This run uses the IHP SG13G2 PDK with a modified .lib file. The gates' delay, capacitance and power values were changed, so the results differ from those of the original IHP SG13G2. The other PDK files (.lef, .gds, wire RC) are unchanged.

File: src/rtl/res_arb_pkg.sv
// ============================================================================
// Module  : res_arb_pkg
// Purpose : Shared sizing constants and requester IDs for the res port arbiter.
// Revision: 1.0 - initial release
// ============================================================================
`default_nettype none

package res_arb_pkg;

  localparam int NUM_REQ = 3;
  localparam int ADDR_W  = 14;
  localparam int DATA_W  = 8;
  localparam int CNT_W   = 16;

  localparam int REQ_INIT = 0;
  localparam int REQ_FWD  = 1;
  localparam int REQ_BWD  = 2;

  // Width of a requester index; never below one bit.
  function automatic int id_w(input int n);
    return (n > 1) ? $clog2(n) : 1;
  endfunction

endpackage

`default_nettype wire

File: src/rtl/rr_arb_pick.sv
// ============================================================================
// Module  : rr_arb_pick
// Purpose : Combinational round-robin pick; search starts at ptr and wraps.
// Revision: 1.0 - initial release
// ============================================================================
`default_nettype none

module rr_arb_pick
  import res_arb_pkg::*;
#(
  parameter int NUM_REQ = res_arb_pkg::NUM_REQ,
  parameter int ID_W    = res_arb_pkg::id_w(res_arb_pkg::NUM_REQ)
) (
  input  logic [NUM_REQ-1:0] req,
  input  logic [ID_W-1:0]    ptr,
  output logic [NUM_REQ-1:0] gnt
);

  always_comb begin
    int              w_idx;
    logic            w_found;
    logic [ID_W-1:0] w_sel;
    gnt     = '0;
    w_found = 1'b0;
    w_idx   = 0;
    w_sel   = '0;
    for (int i = 0; i < NUM_REQ; i++) begin
      w_idx = int'(ptr) + i;
      if (w_idx >= NUM_REQ) begin
        w_idx = w_idx - NUM_REQ;
      end
      w_sel = ID_W'(w_idx);
      if (!w_found && req[w_sel]) begin
        gnt[w_sel] = 1'b1;
        w_found    = 1'b1;
      end
    end
  end

endmodule

`default_nettype wire

File: src/rtl/res_port_arb.sv
// ============================================================================
// Module  : res_port_arb
// Purpose : Round-robin arbiter sharing one res memory port among requesters.
// Revision: 1.0 - initial release
// ============================================================================
`default_nettype none

module res_port_arb
  import res_arb_pkg::*;
#(
  parameter int NUM_REQ = res_arb_pkg::NUM_REQ,
  parameter int ADDR_W  = res_arb_pkg::ADDR_W,
  parameter int DATA_W  = res_arb_pkg::DATA_W,
  parameter int CNT_W   = res_arb_pkg::CNT_W
) (
  input  logic                      clk,
  input  logic                      reset,
  input  logic [NUM_REQ-1:0]        req,
  input  logic [NUM_REQ-1:0]        we,
  input  logic [NUM_REQ*ADDR_W-1:0] addr,
  input  logic [NUM_REQ*DATA_W-1:0] wdata,
  output logic [NUM_REQ-1:0]        gnt,
  output logic [NUM_REQ-1:0]        rvalid,
  output logic [DATA_W-1:0]         rdata,
  output logic                      res_rd,
  output logic                      res_wr,
  output logic [ADDR_W-1:0]         res_addr,
  output logic [DATA_W-1:0]         res_do,
  input  logic [DATA_W-1:0]         res_di,
  input  logic                      cnt_clr,
  output logic [CNT_W-1:0]          grant_cnt,
  output logic                      busy
);

  localparam int ID_W = id_w(NUM_REQ);

  logic [ID_W-1:0]    r_ptr;
  logic [ID_W-1:0]    r_rd_id;
  logic               r_res_rd;
  logic               r_res_wr;
  logic [ADDR_W-1:0]  r_res_addr;
  logic [DATA_W-1:0]  r_res_do;
  logic [NUM_REQ-1:0] r_rvalid;
  logic [CNT_W-1:0]   r_cnt;

  logic [NUM_REQ-1:0] w_pick;
  logic               w_acc;
  logic [ID_W-1:0]    w_gnt_id;
  logic [ID_W-1:0]    w_ptr_nxt;
  logic               w_sel_we;
  logic [ADDR_W-1:0]  w_sel_addr;
  logic [DATA_W-1:0]  w_sel_data;
  logic [NUM_REQ-1:0] w_rvalid_nxt;

  rr_arb_pick #(
    .NUM_REQ (NUM_REQ),
    .ID_W    (ID_W)
  ) u_pick (
    .req (req),
    .ptr (r_ptr),
    .gnt (w_pick)
  );

  assign gnt   = reset ? '0 : w_pick;
  assign w_acc = |gnt;

  // gnt is one-hot, so OR-ing the selected fields yields the winner's command.
  always_comb begin
    w_gnt_id   = '0;
    w_sel_we   = 1'b0;
    w_sel_addr = '0;
    w_sel_data = '0;
    for (int k = 0; k < NUM_REQ; k++) begin
      if (gnt[k]) begin
        w_gnt_id   = w_gnt_id | ID_W'(k);
        w_sel_we   = w_sel_we | we[k];
        w_sel_addr = w_sel_addr | addr[k*ADDR_W +: ADDR_W];
        w_sel_data = w_sel_data | wdata[k*DATA_W +: DATA_W];
      end
    end
  end

  assign w_ptr_nxt = (w_gnt_id == ID_W'(NUM_REQ - 1)) ? '0 : w_gnt_id + ID_W'(1);

  always_comb begin
    w_rvalid_nxt = '0;
    for (int k = 0; k < NUM_REQ; k++) begin
      if (r_res_rd && (r_rd_id == ID_W'(k))) begin
        w_rvalid_nxt[k] = 1'b1;
      end
    end
  end

  always_ff @(posedge clk or posedge reset) begin
    if (reset) begin
      r_ptr      <= '0;
      r_rd_id    <= '0;
      r_res_rd   <= 1'b0;
      r_res_wr   <= 1'b0;
      r_res_addr <= '0;
      r_res_do   <= '0;
      r_rvalid   <= '0;
      r_cnt      <= '0;
    end else begin
      r_res_rd <= w_acc & ~w_sel_we;
      r_res_wr <= w_acc & w_sel_we;
      r_rvalid <= w_rvalid_nxt;
      if (w_acc) begin
        r_res_addr <= w_sel_addr;
        r_res_do   <= w_sel_data;
        r_ptr      <= w_ptr_nxt;
        r_rd_id    <= w_gnt_id;
      end
      // Clear wins over a same-cycle accept.
      if (cnt_clr) begin
        r_cnt <= '0;
      end else if (w_acc && (r_cnt != '1)) begin
        r_cnt <= r_cnt + CNT_W'(1);
      end
    end
  end

  assign res_rd    = r_res_rd;
  assign res_wr    = r_res_wr;
  assign res_addr  = r_res_addr;
  assign res_do    = r_res_do;
  assign rvalid    = r_rvalid;
  assign rdata     = res_di;
  assign grant_cnt = r_cnt;
  assign busy      = r_res_rd | r_res_wr | (|r_rvalid);

endmodule

`default_nettype wire

File: config.mk
export PLATFORM = ihp-sg13g2
export DESIGN_NAME = res_port_arb
export DESIGN_NICKNAME = d
export VERILOG_FILES = /design/src/rtl/res_arb_pkg.sv /design/src/rtl/rr_arb_pick.sv /design/src/rtl/res_port_arb.sv
export SDC_FILE = /design/constraint.sdc
export NUM_CORES = 1
export LEC_CHECK = 0
export ABC_AREA = 1
export BUFFER_PORTS_ARGS = -buffer_cell sg13g2_buf_1
export CAP_MARGIN = 40
export CORE_MARGIN = 35
export CORE_UTILIZATION = 45
export CTS_CLUSTER_DIAMETER = 60
export DETAILED_ROUTE_END_ITERATION = 6
export LIB_FILES = /design/modified/sg13g2_stdcell_typ_1p20V_25C.lib
export PLACE_DENSITY = 0.76
export SYNTH_ARGS = -nofsm -noshare
export SYNTH_HDL_FRONTEND = slang
export SYNTH_SLANG_ARGS = --single-unit
File: constraint.sdc
create_clock -name clk -period 4.2 [get_ports clk]
set_clock_uncertainty 0.15 [all_clocks]
set_input_delay 0.42 -clock clk [delete_from_list [all_inputs] [get_ports clk]]
set_output_delay 0.42 -clock clk [all_outputs]
set_load 0.02 [all_outputs]
File: ihp-sg13g2_excerpts/config.mk
# Some lines of ihp-sg13g2/config.mk
# The design's config.mk overrides what is set with ?=.
export DONT_USE_CELLS += \
sg13g2_lgcp_1 \
sg13g2_sighold \
sg13g2_slgcp_1 \
sg13g2_dfrbp_2
export IO_PLACER_V ?= Metal2
export IO_PLACER_H ?= Metal3
export MIN_ROUTING_LAYER    ?= Metal2
export MAX_ROUTING_LAYER    ?= Metal5
File: ihp-sg13g2_excerpts/tech.lef
# Some lines of ihp-sg13g2/lef/sg13g2_tech.lef
LAYER Metal1
  TYPE ROUTING ;
  DIRECTION HORIZONTAL ;
  PITCH 0.42 ;
  WIDTH 0.16 ;
END Metal1
LAYER Metal2
  TYPE ROUTING ;
  DIRECTION VERTICAL ;
  PITCH 0.48 ;
  WIDTH 0.20 ;
END Metal2
LAYER Metal3
  TYPE ROUTING ;
  DIRECTION HORIZONTAL ;
  PITCH 0.42 ;
  WIDTH 0.20 ;
END Metal3
LAYER Metal4
  TYPE ROUTING ;
  DIRECTION VERTICAL ;
  PITCH 0.48 ;
  WIDTH 0.20 ;
END Metal4
LAYER Metal5
  TYPE ROUTING ;
  DIRECTION HORIZONTAL ;
  PITCH 0.42 ;
  WIDTH 0.20 ;
END Metal5
# Some lines of ihp-sg13g2/lef/sg13g2_stdcell.lef
SITE CoreSite
  CLASS CORE ;
  SIZE 0.48 BY 3.78 ;
END CoreSite
File: ihp-sg13g2_excerpts/setRC.tcl
# Some lines of ihp-sg13g2/setRC.tcl
# kohm/um and pF/um, for estimates until the routed wires are extracted.
set_layer_rc -layer Metal2 -resistance 2.53519E-03 -capacitance 1.69121E-04
set_layer_rc -layer Metal3 -resistance 1.54329E-03 -capacitance 1.82832E-04
set_layer_rc -layer Metal4 -resistance 6.31424E-04 -capacitance 1.66454E-04
set_layer_rc -layer Metal5 -resistance 6.84051E-04 -capacitance 8.57431E-05
set_wire_rc -signal -resistance 2.07259E-03 -capacitance 1.73072E-04
set_wire_rc -clock -resistance 2.48603E-03 -capacitance 1.44812E-04
File: ihp-sg13g2_excerpts/modified/cells.lib
/* Modified .lib (not the original IHP SG13G2 values) */
/* Excerpt of the modified library that the flow read. Cells: for some kinds of gate, the type with
   the most instances after synthesis of the first run. Some cells of the worst setup path after
   layout of the first run are included. Delay tables are given for some arcs of that path, cut to
   the rows and columns near its slews and loads. Further tables are examples, with their first few
   index points only. Everything else is left out. */
/* /design/modified/sg13g2_stdcell_typ_1p20V_25C.lib (modified) */
library (sg13g2_stdcell_typ_1p20V_25C) {
  delay_model : table_lookup;
  capacitive_load_unit (1,pf);
  leakage_power_unit : "1pW";
  time_unit : "1ns";
  voltage_unit : "1V";
  input_threshold_pct_fall : 50;
  input_threshold_pct_rise : 50;
  nom_voltage : 1.2;
  output_threshold_pct_fall : 50;
  output_threshold_pct_rise : 50;
  slew_lower_threshold_pct_fall : 20;
  slew_lower_threshold_pct_rise : 20;
  slew_upper_threshold_pct_fall : 80;
  slew_upper_threshold_pct_rise : 80;
  power_lut_template (POWER_7x7ds1) {
    variable_1 : input_transition_time;
    variable_2 : total_output_net_capacitance;
  }
  lu_table_template (TIMING_DELAY_7x7ds1) {
    variable_1 : input_net_transition;
    variable_2 : total_output_net_capacitance;
  }
  power_lut_template (passive_POWER_7x1ds1) {
    variable_1 : input_transition_time;
  }
  cell (sg13g2_buf_1) {
    area : 7.2576;
    cell_leakage_power : 38.6109;
    pin (X) {
      direction : "output";
      function : "A";
      max_capacitance : 0.3;
      timing () {
        related_pin : "A";
        timing_sense : positive_unate;
        timing_type : combinational;
        cell_rise (TIMING_DELAY_7x7ds1) {
          index_1 ("0.0966, 0.174, 0.3294");
          index_2 ("0.001, 0.0234, 0.039, 0.0648");
          values ( \
            "0.0945907, 0.17012, 0.219877, 0.301747", \
            "0.118318, 0.194688, 0.244351, 0.326358", \
            "0.151515, 0.231083, 0.280652, 0.362289" \
          );
        }
      }
    }
    pin (A) {
      direction : "input";
      capacitance : 0.00285187;
    }
  }
  cell (sg13g2_dfrbpq_1) {
    area : 48.9888;
    cell_leakage_power : 342.046;
    pin (Q) {
      direction : "output";
      function : "IQ";
      max_capacitance : 0.3;
      timing () {
        related_pin : "CLK";
        timing_sense : non_unate;
        timing_type : rising_edge;
        cell_fall (TIMING_DELAY_7x7ds1) {
          index_1 ("0.0186, 0.0966, 0.174");
          index_2 ("0.001, 0.0234, 0.039");
          values ( \
            "0.146571, 0.198662, 0.231544", \
            "0.182299, 0.23451, 0.267523", \
            "0.206318, 0.258502, 0.291478" \
          );
        }
      }
    }
    pin (CLK) {
      direction : "input";
      capacitance : 0.00274198;
      internal_power () {
        rise_power (passive_POWER_7x1ds1) {
          index_1 ("0.0186, 0.0966, 0.174");
          values ( \
            "0.0170121, 0.0164172, 0.0164578" \
          );
        }
      }
    }
    pin (D) {
      direction : "input";
      capacitance : 0.00140542;
    }
    pin (RESET_B) {
      direction : "input";
      capacitance : 0.00503579;
    }
    ff (IQ,IQN) {
      clear : "RESET_B'";
      clocked_on : "CLK";
      next_state : "D";
    }
  }
  cell (sg13g2_inv_1) {
    area : 5.4432;
    cell_leakage_power : 44.1022;
    pin (Y) {
      direction : "output";
      function : "!(A)";
      max_capacitance : 0.3;
      timing () {
        related_pin : "A";
        timing_sense : negative_unate;
        timing_type : combinational;
        cell_rise (TIMING_DELAY_7x7ds1) {
          index_1 ("0.0186, 0.0966, 0.174");
          index_2 ("0.001, 0.0234, 0.039, 0.0648, 0.108");
          values ( \
            "0.0199478, 0.08235, 0.124293, 0.19353, 0.309338", \
            "0.0386384, 0.123558, 0.167172, 0.236632, 0.352545", \
            "0.0479755, 0.156199, 0.2049, 0.277374, 0.393679" \
          );
        }
      }
      internal_power () {
        related_pin : "A";
        rise_power (POWER_7x7ds1) {
          index_1 ("0.0186, 0.0966");
          index_2 ("0.001, 0.0234");
          values ( \
            "0.00259641, 0.00333883", \
            "0.00259564, 0.00292555" \
          );
        }
      }
    }
    pin (A) {
      direction : "input";
      capacitance : 0.00375636;
    }
  }
  cell (sg13g2_nand2_1) {
    area : 7.2576;
    cell_leakage_power : 37.373;
    pin (Y) {
      direction : "output";
      function : "!(A*B)";
      max_capacitance : 0.3;
      internal_power () {
        related_pin : "B";
        rise_power (POWER_7x7ds1) {
          index_1 ("0.0186, 0.0966, 0.174");
          index_2 ("0.001, 0.0234");
          values ( \
            "0.00184142, 0.0019807", \
            "0.00169741, 0.0018522", \
            "0.00180724, 0.00179398" \
          );
        }
      }
    }
    pin (A) {
      direction : "input";
      capacitance : 0.00360741;
    }
    pin (B) {
      direction : "input";
      capacitance : 0.00372265;
    }
  }
  cell (sg13g2_nand3_1) {
    area : 9.072;
    pin (Y) {
      direction : "output";
      function : "!(A*B*C)";
      max_capacitance : 0.3;
      timing () {
        related_pin : "A";
        timing_sense : negative_unate;
        timing_type : combinational;
        cell_fall (TIMING_DELAY_7x7ds1) {
          index_1 ("0.0186, 0.0966, 0.174");
          index_2 ("0.001, 0.0234, 0.039");
          values ( \
            "0.0408545, 0.167626, 0.254175", \
            "0.0645612, 0.201885, 0.288927", \
            "0.0796389, 0.234666, 0.32343" \
          );
        }
      }
    }
    pin (A) {
      direction : "input";
      capacitance : 0.00359971;
    }
    pin (B) {
      direction : "input";
      capacitance : 0.00376186;
    }
    pin (C) {
      direction : "input";
      capacitance : 0.00372396;
    }
  }
  cell (sg13g2_nor2_2) {
    area : 10.8864;
    cell_leakage_power : 122.737;
    pin (Y) {
      direction : "output";
      function : "!(A+B)";
      max_capacitance : 0.3;
      timing () {
        related_pin : "A";
        timing_sense : negative_unate;
        timing_type : combinational;
        cell_fall (TIMING_DELAY_7x7ds1) {
          index_1 ("0.0966, 0.174, 0.3294");
          index_2 ("0.001, 0.0234");
          values ( \
            "0.077246, 0.145306", \
            "0.0996805, 0.189265", \
            "0.129789, 0.25365" \
          );
        }
      }
    }
    pin (A) {
      direction : "input";
      capacitance : 0.00789252;
    }
    pin (B) {
      direction : "input";
      capacitance : 0.00762188;
    }
  }
  cell (sg13g2_o21ai_1) {
    area : 9.072;
    cell_leakage_power : 63.32;
    pin (Y) {
      direction : "output";
      function : "!((A1+A2)*B1)";
      max_capacitance : 0.3;
      timing () {
        related_pin : "A2";
        timing_sense : negative_unate;
        timing_type : combinational;
        cell_rise (TIMING_DELAY_7x7ds1) {
          index_1 ("0.0966, 0.174");
          index_2 ("0.001, 0.0234");
          values ( \
            "0.0755918, 0.216713", \
            "0.0933461, 0.246644" \
          );
        }
      }
    }
    pin (A1) {
      direction : "input";
      capacitance : 0.00343898;
    }
    pin (A2) {
      direction : "input";
      capacitance : 0.00340741;
    }
    pin (B1) {
      direction : "input";
      capacitance : 0.00327382;
    }
  }
  cell (sg13g2_or4_1) {
    area : 14.5152;
    cell_leakage_power : 44.6792;
    pin (X) {
      direction : "output";
      function : "(A+B+C+D)";
      max_capacitance : 0.3;
      timing () {
        related_pin : "A";
        timing_sense : positive_unate;
        timing_type : combinational;
        cell_rise (TIMING_DELAY_7x7ds1) {
          index_1 ("0.0186, 0.0966");
          index_2 ("0.001, 0.0234, 0.039");
          values ( \
            "0.0655235, 0.133075, 0.175935", \
            "0.107311, 0.174714, 0.217588" \
          );
        }
      }
    }
    pin (A) {
      direction : "input";
      capacitance : 0.00323481;
    }
    pin (B) {
      direction : "input";
      capacitance : 0.00312144;
    }
    pin (C) {
      direction : "input";
      capacitance : 0.00308049;
    }
    pin (D) {
      direction : "input";
      capacitance : 0.00297786;
    }
  }
}
The following results are with the modified .lib, not the original.
# [Use of the excerpt's cells after synthesis of the first run]
[synth_cells_by_type] cell="nand2_1" n=148 total_area_um2=1074.1
[synth_cells_by_type] cell="dfrbpq_1" n=46 total_area_um2=2253.5
[synth_cells_by_type] cell="nand3_1" n=44 total_area_um2=399.2
[synth_cells_by_type] cell="inv_1" n=43 total_area_um2=234.1
[synth_cells_by_type] cell="buf_1" n=20 total_area_um2=145.2
[synth_cells_by_type] cell="o21ai_1" n=6 total_area_um2=54.4
[synth_cells_by_type] cell="or4_1" n=1 total_area_um2=14.5
[synth_cells_by_type] cell="nor2_2" n=1 total_area_um2=10.9
[synth_cells_by_type] cell="other types (7)" n=50 total_area_um2=513.5
[synth_cells_by_type] cell="all cells" n=359 total_area_um2=4699.3

# [Cell delays on the worst setup path of the routed design of the first run]
# Loads are pin plus wire capacitance. Wire resistance can move a delay away from a plain table lookup.
[layout_path_start] path_type="flip-flop to output port" launch_clk_at_ns=0.2802
[layout_arcs] cell="dfrbpq_1" pins="CLK -> Q" edge_in_out="rise -> fall" wire_delay_in_ns=0.0000 input_slew_ns=0.0520 load_pF=0.0132 cell_delay_ns=0.1903 out_arrival_ns=0.4705
[layout_arcs] cell="inv_1" pins="A -> Y" edge_in_out="fall -> rise" wire_delay_in_ns=0.0001 input_slew_ns=0.0464 load_pF=0.0179 cell_delay_ns=0.0796 out_arrival_ns=0.5502
[layout_arcs] cell="nand2_1" pins="A -> Y" edge_in_out="rise -> fall" wire_delay_in_ns=0.0001 input_slew_ns=0.0803 load_pF=0.0091 cell_delay_ns=0.0812 out_arrival_ns=0.6315
[layout_arcs] cell="inv_1" pins="A -> Y" edge_in_out="fall -> rise" wire_delay_in_ns=0.0001 input_slew_ns=0.0655 load_pF=0.0276 cell_delay_ns=0.1186 out_arrival_ns=0.7503
[layout_arcs] cell="nor2_2" pins="A -> Y" edge_in_out="rise -> fall" wire_delay_in_ns=0.0002 input_slew_ns=0.1166 load_pF=0.0199 cell_delay_ns=0.1451 out_arrival_ns=0.8956
[layout_arcs] cell="nand2_1" pins="A -> Y" edge_in_out="fall -> rise" wire_delay_in_ns=0.0002 input_slew_ns=0.0964 load_pF=0.0046 cell_delay_ns=0.0534 out_arrival_ns=0.9492
[layout_arcs] cell="nand3_1" pins="A -> Y" edge_in_out="rise -> fall" wire_delay_in_ns=0.0000 input_slew_ns=0.0404 load_pF=0.0147 cell_delay_ns=0.1269 out_arrival_ns=1.0761
[layout_arcs] cell="inv_1" pins="A -> Y" edge_in_out="fall -> rise" wire_delay_in_ns=0.0002 input_slew_ns=0.1318 load_pF=0.0124 cell_delay_ns=0.0912 out_arrival_ns=1.1675
[layout_arcs] cell="nand3_1" pins="B -> Y" edge_in_out="rise -> fall" wire_delay_in_ns=0.0001 input_slew_ns=0.0746 load_pF=0.0104 cell_delay_ns=0.1222 out_arrival_ns=1.2898
[layout_arcs] cell="o21ai_1" pins="A2 -> Y" edge_in_out="fall -> rise" wire_delay_in_ns=0.0002 input_slew_ns=0.1053 load_pF=0.0051 cell_delay_ns=0.1039 out_arrival_ns=1.3939
[layout_arcs] cell="nand2_1" pins="A -> Y" edge_in_out="rise -> fall" wire_delay_in_ns=0.0000 input_slew_ns=0.0824 load_pF=0.0184 cell_delay_ns=0.1239 out_arrival_ns=1.5179
[layout_arcs] cell="inv_1" pins="A -> Y" edge_in_out="fall -> rise" wire_delay_in_ns=0.0002 input_slew_ns=0.1202 load_pF=0.0414 cell_delay_ns=0.1849 out_arrival_ns=1.7030
[layout_arcs] cell="buf_1" pins="A -> X" edge_in_out="rise -> rise" wire_delay_in_ns=0.0008 input_slew_ns=0.1731 load_pF=0.0288 cell_delay_ns=0.2114 out_arrival_ns=1.9151
[layout_capture] t_arrival_ns=1.9156 t_required_ns=3.6300 setup_slack_ns=1.7144

The following results are with the modified .lib, not the original.
==> impl_metrics.toml, run 1 <==
[global_routing]
gr-total-overflow = 0
antenna_found_initial = 0
first_global_vias = 2843
groute.usage.overall_pct = 6.01
grt_pass1_wl_mm = 19.2
grt_max_degree = 9

[synthesis]
synth_area_mm2 = 0.00470
yosys-top-cells-area = "dfrbpq_1, nand2_1, nand3_1"
synth_seq_cells = 46
synth.distinct_cells = 15
yosysTopAreaCell = "dfrbpq_1"
syn_nets = 442
ys_seq_area_share_pct = 48.0
avgSynthCellArea_um2 = 13.1
synth_ff_type = "dfrbpq_1"
synth.top_cell.area_share_pct = 48.0
yosys_warnings = 1
netlist_instances = 359

[cts]
root_buffer = "buf_4"
clk_pin_slew_ns = 0.05
clock_latency_ns = 0.28
postCtsSetupBuffers = 0
clk_path_buf_depth = 2
cts_tree = "done"
postCtsResizedCells = 0
htreeDepth = 3
cts_made_buffers = 9
cts_sinks = 46
holdBufCountCts = 0

[power]
intPower_uw = 1540
seq_power_share_pct = 61.1
p_clk_share_pct = 8.5
switchingPower_uw = 596
ir_worst_vdd_v = 0.00680
leakagePower_uw = 0.167
p_per_area_mw_per_mm2 = 372
swShare_pct = 27.9
p_comb_share_pct = 30.4

[critical_path]
critPathLaunchType = "flop"
crit_family = "buffers and inverters"
slowest_stage = "buf_1"
crit_type = "flop to primary output"
worst-path-max-fanout = 6
critPathMaxStageDelay_ns = 0.21
cp_data_required_time_ns = 3.63
crit_buf_inv = 5
regToRegSetupSlack_ns = 1.74
path_common_cell = "inv_1"
endpoint_kind = "primary output"
crit_chain = "inv_1 -> nand2_1 -> inv_1 -> nor2_2 -> nand2_1 -> nand3_1 -> inv_1 -> nand3_1 -> o21ai_1 -> nand2_1 -> inv_1 -> buf_1"
crit_arrival_ns = 1.92

[timing]
max-slew-margin-rel_pct = 86.5
setup_viol = 0
grt_setup_unrepaired = "no"
drv_fanout = 0
whs_ns = 0.126
fmax_ghz = 0.402
final.setup.tns_ns = 0
tightest_slew_ns = 0.338
min_period_ns = 2.49
finalHoldViolations = 0
drv_slew = 0
fin_crit_sh_pct = 59.2

[floorplanning]
core_mm2 = 0.0100
io_pins = 138
die_x_um = 172
nWellTaps = 0
die_area_mm2 = 0.0296
dieHeight_um = 172
initial_utilization_pct = 47.0
num_rows = 26

[job]
drv_cap = 0

[placed_design]
port_buffers = 121
dpl-instance-area_mm2 = 0.00558
hpwl_mm = 11.3
placedCellCount = 483
place_congestion = 0.625

[cells_and_area]
num-fill-cells = 577
fin_nets = 577
areaGrowthSynthToFinish_pct = 21.9
diodes = 0
multi_input_area_mm2 = 0.00202
fin_cells = 494
stdcell_area_mm2 = 0.00573
drive_above_1_share_pct = 2.43
regArea_mm2 = 0.00225

[drt]
drtPass1Iterations = 4
wirelength_mm = 13.0
vias_per_cell = 5.40
drcViolationCount = 0
detail_route.iter0.violations = 131
vias = 2669
postRouteAntennaNets = 0
wire_per_inst_um = 26.2

[outcome]
status = "completed"

[worst_hold_path]
hold_path.class = "flop to flop"
## layout by cell type, fill, tap and decap left out, drive strengths merged
| master | n |
|---|---|
| buf | 158 |
| nand2 | 149 |
| dfrbpq | 46 |
| nor2 | 1 |
| or4 | 1 |
| nand2b | 17 |
| o21ai | 6 |
| or2 | 1 |
| nand3 | 44 |
| inv | 44 |
| nand4 | 27 |
## per-stage QoR
stage / setup slack (ns) / total power [uW] / util (%)
global placement: 1.75 / 1970 / 55.8
global route: 1.41 / 2250 / 57.3
detailed placement: 1.73 / 1980 / 55.8
CTS: 1.67 / 2150 / 57.3
finish: 1.71 / 2130 / 57.3
floorplan: 1.74 / 1750 / -
## cell type report
cell class	instances	area share, %
Multi-Input combinational cell	246	35.3
Timing Repair Buffer	147	18.6
Clock buffer	11	2.53
Sequential cell	46	39.3
Inverter	44	4.21
## logic make-up (layout without fill, tap and decap cells)
group	count (synthesis)	in the layout	synth area share, %
and+or+nand+nor	240	240	41.9
buffers and inverters	67	202	9.03
DFF	46	46	48.0
AOI/OAI and AO/OA	6	6	1.16
## per-layer routing
metal | part of all wire, % | track usage [%] | wire (um) | vias up
Metal2 | 45 | 12.9 | 5840 | 1153
Metal1 | - | - | - | 1442
Metal4 | 2.1 | 0.0759 | 273 | 0
Metal3 | 53 | 11.2 | 6850 | 74
Metal5 | 0 | 0 | 0 | -
## power by group through the flow
stage / clock [uW] / sequential, uW / combinational, uW
detailed placement: 0 / 1320 / 661
finish: 182 / 1300 / 648
CTS: 190 / 1300 / 660
floorplan: 0 / 1380 / 372
global route: 206 / 1310 / 731
global placement: 0 / 1310 / 654
## sequential cells by signal, summed over array words and instances, names as in the netlist
name / count
res_wr: 1
rvalid: 3
res_addr: 14
res_rd: 1
grant_cnt: 16
res_do: 8
r_ptr: 1
r_rd_id: 2
## synth_stat cells (2+ instances only)
cell,n
buf_1,20
buf_4,2
dfrbpq_1,46
inv_1,43
nand2_1,148
nand2b_1,17
nand3_1,44
nand4_1,27
o21ai_1,6
## worst paths after layout
check                           cells after the start            end          from
max in group asynchronous                           5      res_do[1]         reset
min in group asynchronous                           2       r_ptr[0]         reset
worst min register to register                      2      rvalid[2]    r_rd_id[1]
worst min-delay path                                2      rvalid[2]    r_rd_id[1]
worst max register to register                     14  grant_cnt[10]  grant_cnt[1]
worst max-delay path                               12         gnt[1]    r_rd_id[0]
## worst min-delay path, cell delays in order, from the launching register on
cell      delay (ns)
dfrbpq_1        0.18
nand3_1         0.04
inv_1           0.03
Power figures use the tool's default switching activity.
==> run 2: changes to the inputs <==
--- a/config.mk
+++ b/config.mk
@@ -9,11 +9,11 @@
 export BUFFER_PORTS_ARGS = -buffer_cell sg13g2_buf_1
 export CAP_MARGIN = 40
 export CORE_MARGIN = 35
-export CORE_UTILIZATION = 45
+export CORE_UTILIZATION = 44
 export CTS_CLUSTER_DIAMETER = 60
 export DETAILED_ROUTE_END_ITERATION = 6
 export LIB_FILES = /design/modified/sg13g2_stdcell_typ_1p20V_25C.lib
-export PLACE_DENSITY = 0.76
+export PLACE_DENSITY = 0.78
 export SYNTH_ARGS = -nofsm -noshare
 export SYNTH_HDL_FRONTEND = slang
 export SYNTH_SLANG_ARGS = --single-unit
==> constraint.sdc (replaced) <==
create_clock -name clk -period 2.25 [get_ports clk]
set_clock_uncertainty 0.15 [all_clocks]
set_input_delay 0.225 -clock clk [delete_from_list [all_inputs] [get_ports clk]]
set_output_delay 0.225 -clock clk [all_outputs]
set_load 0.02 [all_outputs]
The following results are with the modified .lib, not the original.
==> run 2 against run 1 <==
Net effect: clock power increased by 90%; routed wire length increased by 21%; non-clock buffer count increased by 57.
==> impl_metrics.toml, run 2 (synthesis results as in run 1) <==
[outcome]
status = "completed"

[timing]
finalWorstSetupSlack_ns = 0.151
setup_viol = 0
finalHoldViolations = 0
drv_fanout = 0
max-slew-margin-rel_pct = 90.2
tightest_slew_ns = 0.246
min_period_ns = 2.10
drv_slew = 0
fin_crit_sh_pct = 93.3
fmax_ghz = 0.476

[floorplanning]
nWellTaps = 0
num_rows = 26
dieHeight_um = 173
io_pins = 138
die_area_mm2 = 0.0300
die_x_um = 173
core_mm2 = 0.0101
initial_utilization_pct = 46.3

[drt]
wire_per_inst_um = 28.5
vias = 3078
detail_route.iter0.violations = 222
wl_metal3_mm = 7.58
wl_metal4_um = 558
postRouteAntennaNets = 0
drt-metal2-wl_mm = 7.56
drtPass1Iterations = 4
wirelength_mm = 15.7
drcViolationCount = 0
vias_per_cell = 5.59

[cells_and_area]
num-fill-cells = 515
areaGrowthSynthToFinish_pct = 40.9
diodes = 0
drive_above_1_share_pct = 5.08
multi_input_area_mm2 = 0.00203
final_cell_mix = "buf_1, nand2_1, dfrbpq_1"
largest_register_ffs = 16
stdcell_area_mm2 = 0.00662
fin_nets = 634
regArea_mm2 = 0.00225
layout_commonest_cell = "buf_1"

[critical_path]
regToRegSetupSlack_ns = 0.17
r2r_cells = 17
crit_chain = "inv_1 -> nand2_1 -> inv_2 -> nor2_2 -> nand2_1 -> nand3_1 -> inv_1 -> nand3_1 -> nand2b_1 -> nand2b_1 -> nand2_2 -> inv_4 -> buf_2"
crit_type = "flop to primary output"
worst-path-max-fanout = 8
endpoint_kind = "primary output"
r2r_end = "grant_cnt[3]"
cp_data_required_time_ns = 1.88
slowest_stage = "dfrbpq_1"
r2r-start = "r_ptr[0]"
crit_arrival_ns = 1.72
critPathLaunchType = "flop"
critPathMaxStageDelay_ns = 0.19
worstSetupStartpoint = "r_ptr[0]"

[cts]
cts_tree = "done"
cts_made_buffers = 9
root_buffer = "buf_4"
clock_latency_ns = 0.28
clk_path_buf_depth = 2
cts_sinks = 46
clk_pin_slew_ns = 0.05
htreeDepth = 3

[job]
drv_cap = 0

[global_routing]
gr-total-overflow = 0
first_global_vias = 2990
grt_pass1_wl_mm = 22.1
grt_max_degree = 9
groute.usage.overall_pct = 6.61
antenna_found_initial = 0

[placed_design]
pre_cts_slack_ns = 0.0248
dpl-instance-area_mm2 = 0.00569
hpwl_mm = 11.6
port_buffers = 121
place_congestion = 0.606

[worst_hold_path]
hold_start = "addr[3]"
whs_endpoint = "res_addr[3]"
hold_path.class = "input port to flop"
whs_path_depth = 3

[power]
p_per_area_mw_per_mm2 = 635
ir_worst_vdd_v = 0.00808
p_total_uw = 4210
leakagePower_uw = 0.147
==> run 2: per-stage QoR <==
stage | cells | hold WS [ns] | utilization [%] | setup TNS [ns]
after floorplan | 359 | 0.100 | - | 0
after global placement | 493 | 0.105 | 56.1 | 0
after detailed placement | 493 | 0.107 | 56.1 | 0
after CTS | 544 | 0.0000606 | 64.2 | 0
after global routing | 551 | 0.0000793 | 65.3 | -0.0454
final | 551 | 0.0133 | 65.3 | 0
==> run 2: worst max-delay path, delay by kind of cell (launching register included) <==
kind                   cells  cell delay, ns
DFF                        1            0.19
and+or+nand+nor            8            0.76
buffers and inverters      5            0.49
==> run 2: layout make-up <==
class | instances | area share (%)
timing repair buffer | 204 | 29.1
clock buffer | 11 | 2.19
sequential | 46 | 34.0
multi-input combinational | 246 | 30.7
inverter | 44 | 3.95
==> run 2: timing repair <==
item,CTS,global route
pin swaps,0,2
endpoints found under the setup margin,3,39
hold buffers,40,5
resized for setup,10,6
hold endpoints to repair,16,4
cloned,0,0
setup buffers,0,2
==> run 2: worst max path at each step <==
stage / to / depth (start not counted)
floorplan: gnt[1] / 5
global placement: res_do[2] / 16
detailed placement: res_rd / 16
CTS: gnt[2] / 13
global route: gnt[2] / 13
finish: gnt[2] / 13
==> run 2: metal layers <==
metal | global-route usage [%] | vias up | share of wire, %
Metal4 | 0.143 | 0 | 3.6
Metal1 | - | 1555 | -
Metal5 | 0 | - | 0
Metal3 | 11.3 | 116 | 48
Metal2 | 15.4 | 1407 | 48
==> run 2: power by group <==
part | switching (uW) | internal [uW]
registers | 117 | 2320
logic | 915 | 511
clock network | 177 | 167
total | 1210 | 3000
==> run 3: changes to the inputs <==
--- a/config.mk
+++ b/config.mk
@@ -10,6 +10,7 @@
 export CAP_MARGIN = 40
 export CORE_MARGIN = 35
 export CORE_UTILIZATION = 44
+export CTS_BUF_LIST = sg13g2_buf_16
 export CTS_CLUSTER_DIAMETER = 60
 export DETAILED_ROUTE_END_ITERATION = 6
 export LIB_FILES = /design/modified/sg13g2_stdcell_typ_1p20V_25C.lib
The following results are with the modified .lib, not the original.
==> run 3 against run 2 <==
Net effect: global-route usage down 0.76 points; first-iteration DRC count down 24%; cell count down 7.8%.
==> impl_metrics.toml, run 3 (synthesis results as in run 1) <==
[power]
ir_worst_vdd_v = 0.00712
seq_power_share_pct = 51.7
p_total_uw = 4730
switchingPower_uw = 1270
p_comb_share_pct = 29.6
leakagePower_uw = 0.160
intPower_uw = 3460
p_clk_share_pct = 18.8
swShare_pct = 26.9
p_per_area_mw_per_mm2 = 763

[floorplanning]
nWellTaps = 0
core_mm2 = 0.0101
dieHeight_um = 173
die_x_um = 173
initial_utilization_pct = 46.3
num_rows = 26
io_pins = 138
die_area_mm2 = 0.0300

[critical_path]
r2r-start = "r_ptr[0]"
crit_arrival_ns = 2.06
critPathLaunchType = "flop"
crit_type = "flop to flop"
regToRegSetupSlack_ns = 0.14
r2r_cells = 17
r2r_end = "grant_cnt[3]"
endpoint_kind = "flop"
cp_data_required_time_ns = 2.19
worst-path-max-fanout = 8

[cells_and_area]
diodes = 0
fin_nets = 591
largest_register_ffs = 16
utilization_pct = 61.0
drive_above_1_share_pct = 5.91
layout_commonest_cell = "buf_1"
final_cell_mix = "buf_1, nand2_1, dfrbpq_1"
areaGrowthSynthToFinish_pct = 31.7

[timing]
drv_slew = 0
setup_viol = 0
tightest_slew_ns = 0.241
final.setup.tns_ns = 0
fmax_ghz = 0.473
finalHoldViolations = 0
fin_crit_sh_pct = 94.0
finalWorstSetupSlack_ns = 0.136
drv_fanout = 0
min_period_ns = 2.11
max-slew-margin-rel_pct = 90.4

[cts]
htreeDepth = 3
clock_latency_ns = 0.20
clk_path_buf_depth = 2
cts_tree = "done"
root_buffer = "buf_16"
cts_sinks = 46
clk_pin_slew_ns = 0.03
cts_made_buffers = 9

[placed_design]
place_congestion = 0.606
port_buffers = 121
pre_cts_slack_ns = 0.0248
hpwl_mm = 11.6

[global_routing]
grt_max_degree = 9
gr-total-overflow = 0
use_metal4_pct = 0
busiest_layer = "Metal2"
use_metal2_pct = 13.0
grt_pass1_wl_mm = 19.5
grtUsagemetal3_pct = 10.7
groute.usage.overall_pct = 5.86
first_global_vias = 2744
antenna_found_initial = 0

[worst_hold_path]
hold_path.class = "input port to flop"
hold_start = "addr[28]"
whs_path_depth = 3
whs_endpoint = "res_addr[0]"

[drt]
detail_route.iter0.violations = 169
drcViolationCount = 0
wirelength_mm = 13.6
postRouteAntennaNets = 0
wire_per_inst_um = 26.8
vias_per_cell = 5.36
drtPass1Iterations = 4
vias = 2722

[job]
drv_cap = 0

[outcome]
status = "completed"
-- run 3: worst max path at each step --
stage / start / endpoint / cells past startpoint
floorplan: reset / gnt[1] / 5
global placement: r_rd_id[0] / res_do[2] / 16
detailed placement: r_rd_id[0] / res_rd / 16
CTS: r_rd_id[0] / gnt[2] / 13
global route: r_rd_id[0] / gnt[1] / 12
finish: r_ptr[0] / grant_cnt[3] / 17
-- run 3: what timing repair did --
item | 4_1_cts | 5_1_grt
setup buffers | 0 | 4
endpoints found under the hold margin | 0 | 0
setup endpoints to repair | 2 | 43
resized for setup | 6 | 10
hold buffers | 0 | 0
pin swaps | 0 | 2
-- run 3: through the flow --
step           std cells  instance area, um2  hold WS [ns]
6_report             508                6190        0.0810
5_1_grt              508                6190        0.0718
4_1_cts              504                6120        0.0682
3_5_place_dp         493                5690         0.107
3_3_place_gp         493                5690         0.105
2_1_floorplan        359                4700         0.100
-- run 3: power groups by stage --
stage	Clock [uW]	Combinational (uW)	Sequential (uW)
2_1_floorplan	0	694	2580
3_3_place_gp	0	1280	2450
3_5_place_dp	0	1320	2460
4_1_cts	899	1330	2450
5_1_grt	925	1540	2470
6_report	887	1400	2440
-- run 3: worst max-delay path, cell delays in order, from the launching register on --
cell      delay [ns]
dfrbpq_1        0.18
inv_1           0.07
nand2_1         0.08
inv_1           0.12
nor2_2          0.13
nand2_1         0.05
nand3_1         0.14
inv_1           0.10
nand3_1         0.14
nand2b_1        0.12
nand2b_1        0.06
nand2_2         0.10
nand3_1         0.11
o21ai_1         0.13
buf_8           0.14
buf_8           0.10
nand3_1         0.04
nand2_1         0.06
-- run 3: cell type report --
| type | instances | area, um2 |
|---|---|---|
| inverters | 44 | 254 |
| fillers | 561 | 3950 |
| multi-input cells | 246 | 2040 |
| flip-flops and latches | 46 | 2250 |
| repair buffers | 161 | 1230 |
| clock buffers | 9 | 408 |
| clock inverters | 2 | 10.9 |
-- run 3: routing by layer --
layer / routed length (um) / up-vias / share of wire, %
Metal1: - / 1467 / -
Metal2: 6410 / 1216 / 47
Metal3: 7060 / 39 / 52
Metal4: 141 / 0 / 1.0
Metal5: 0 / - / 0
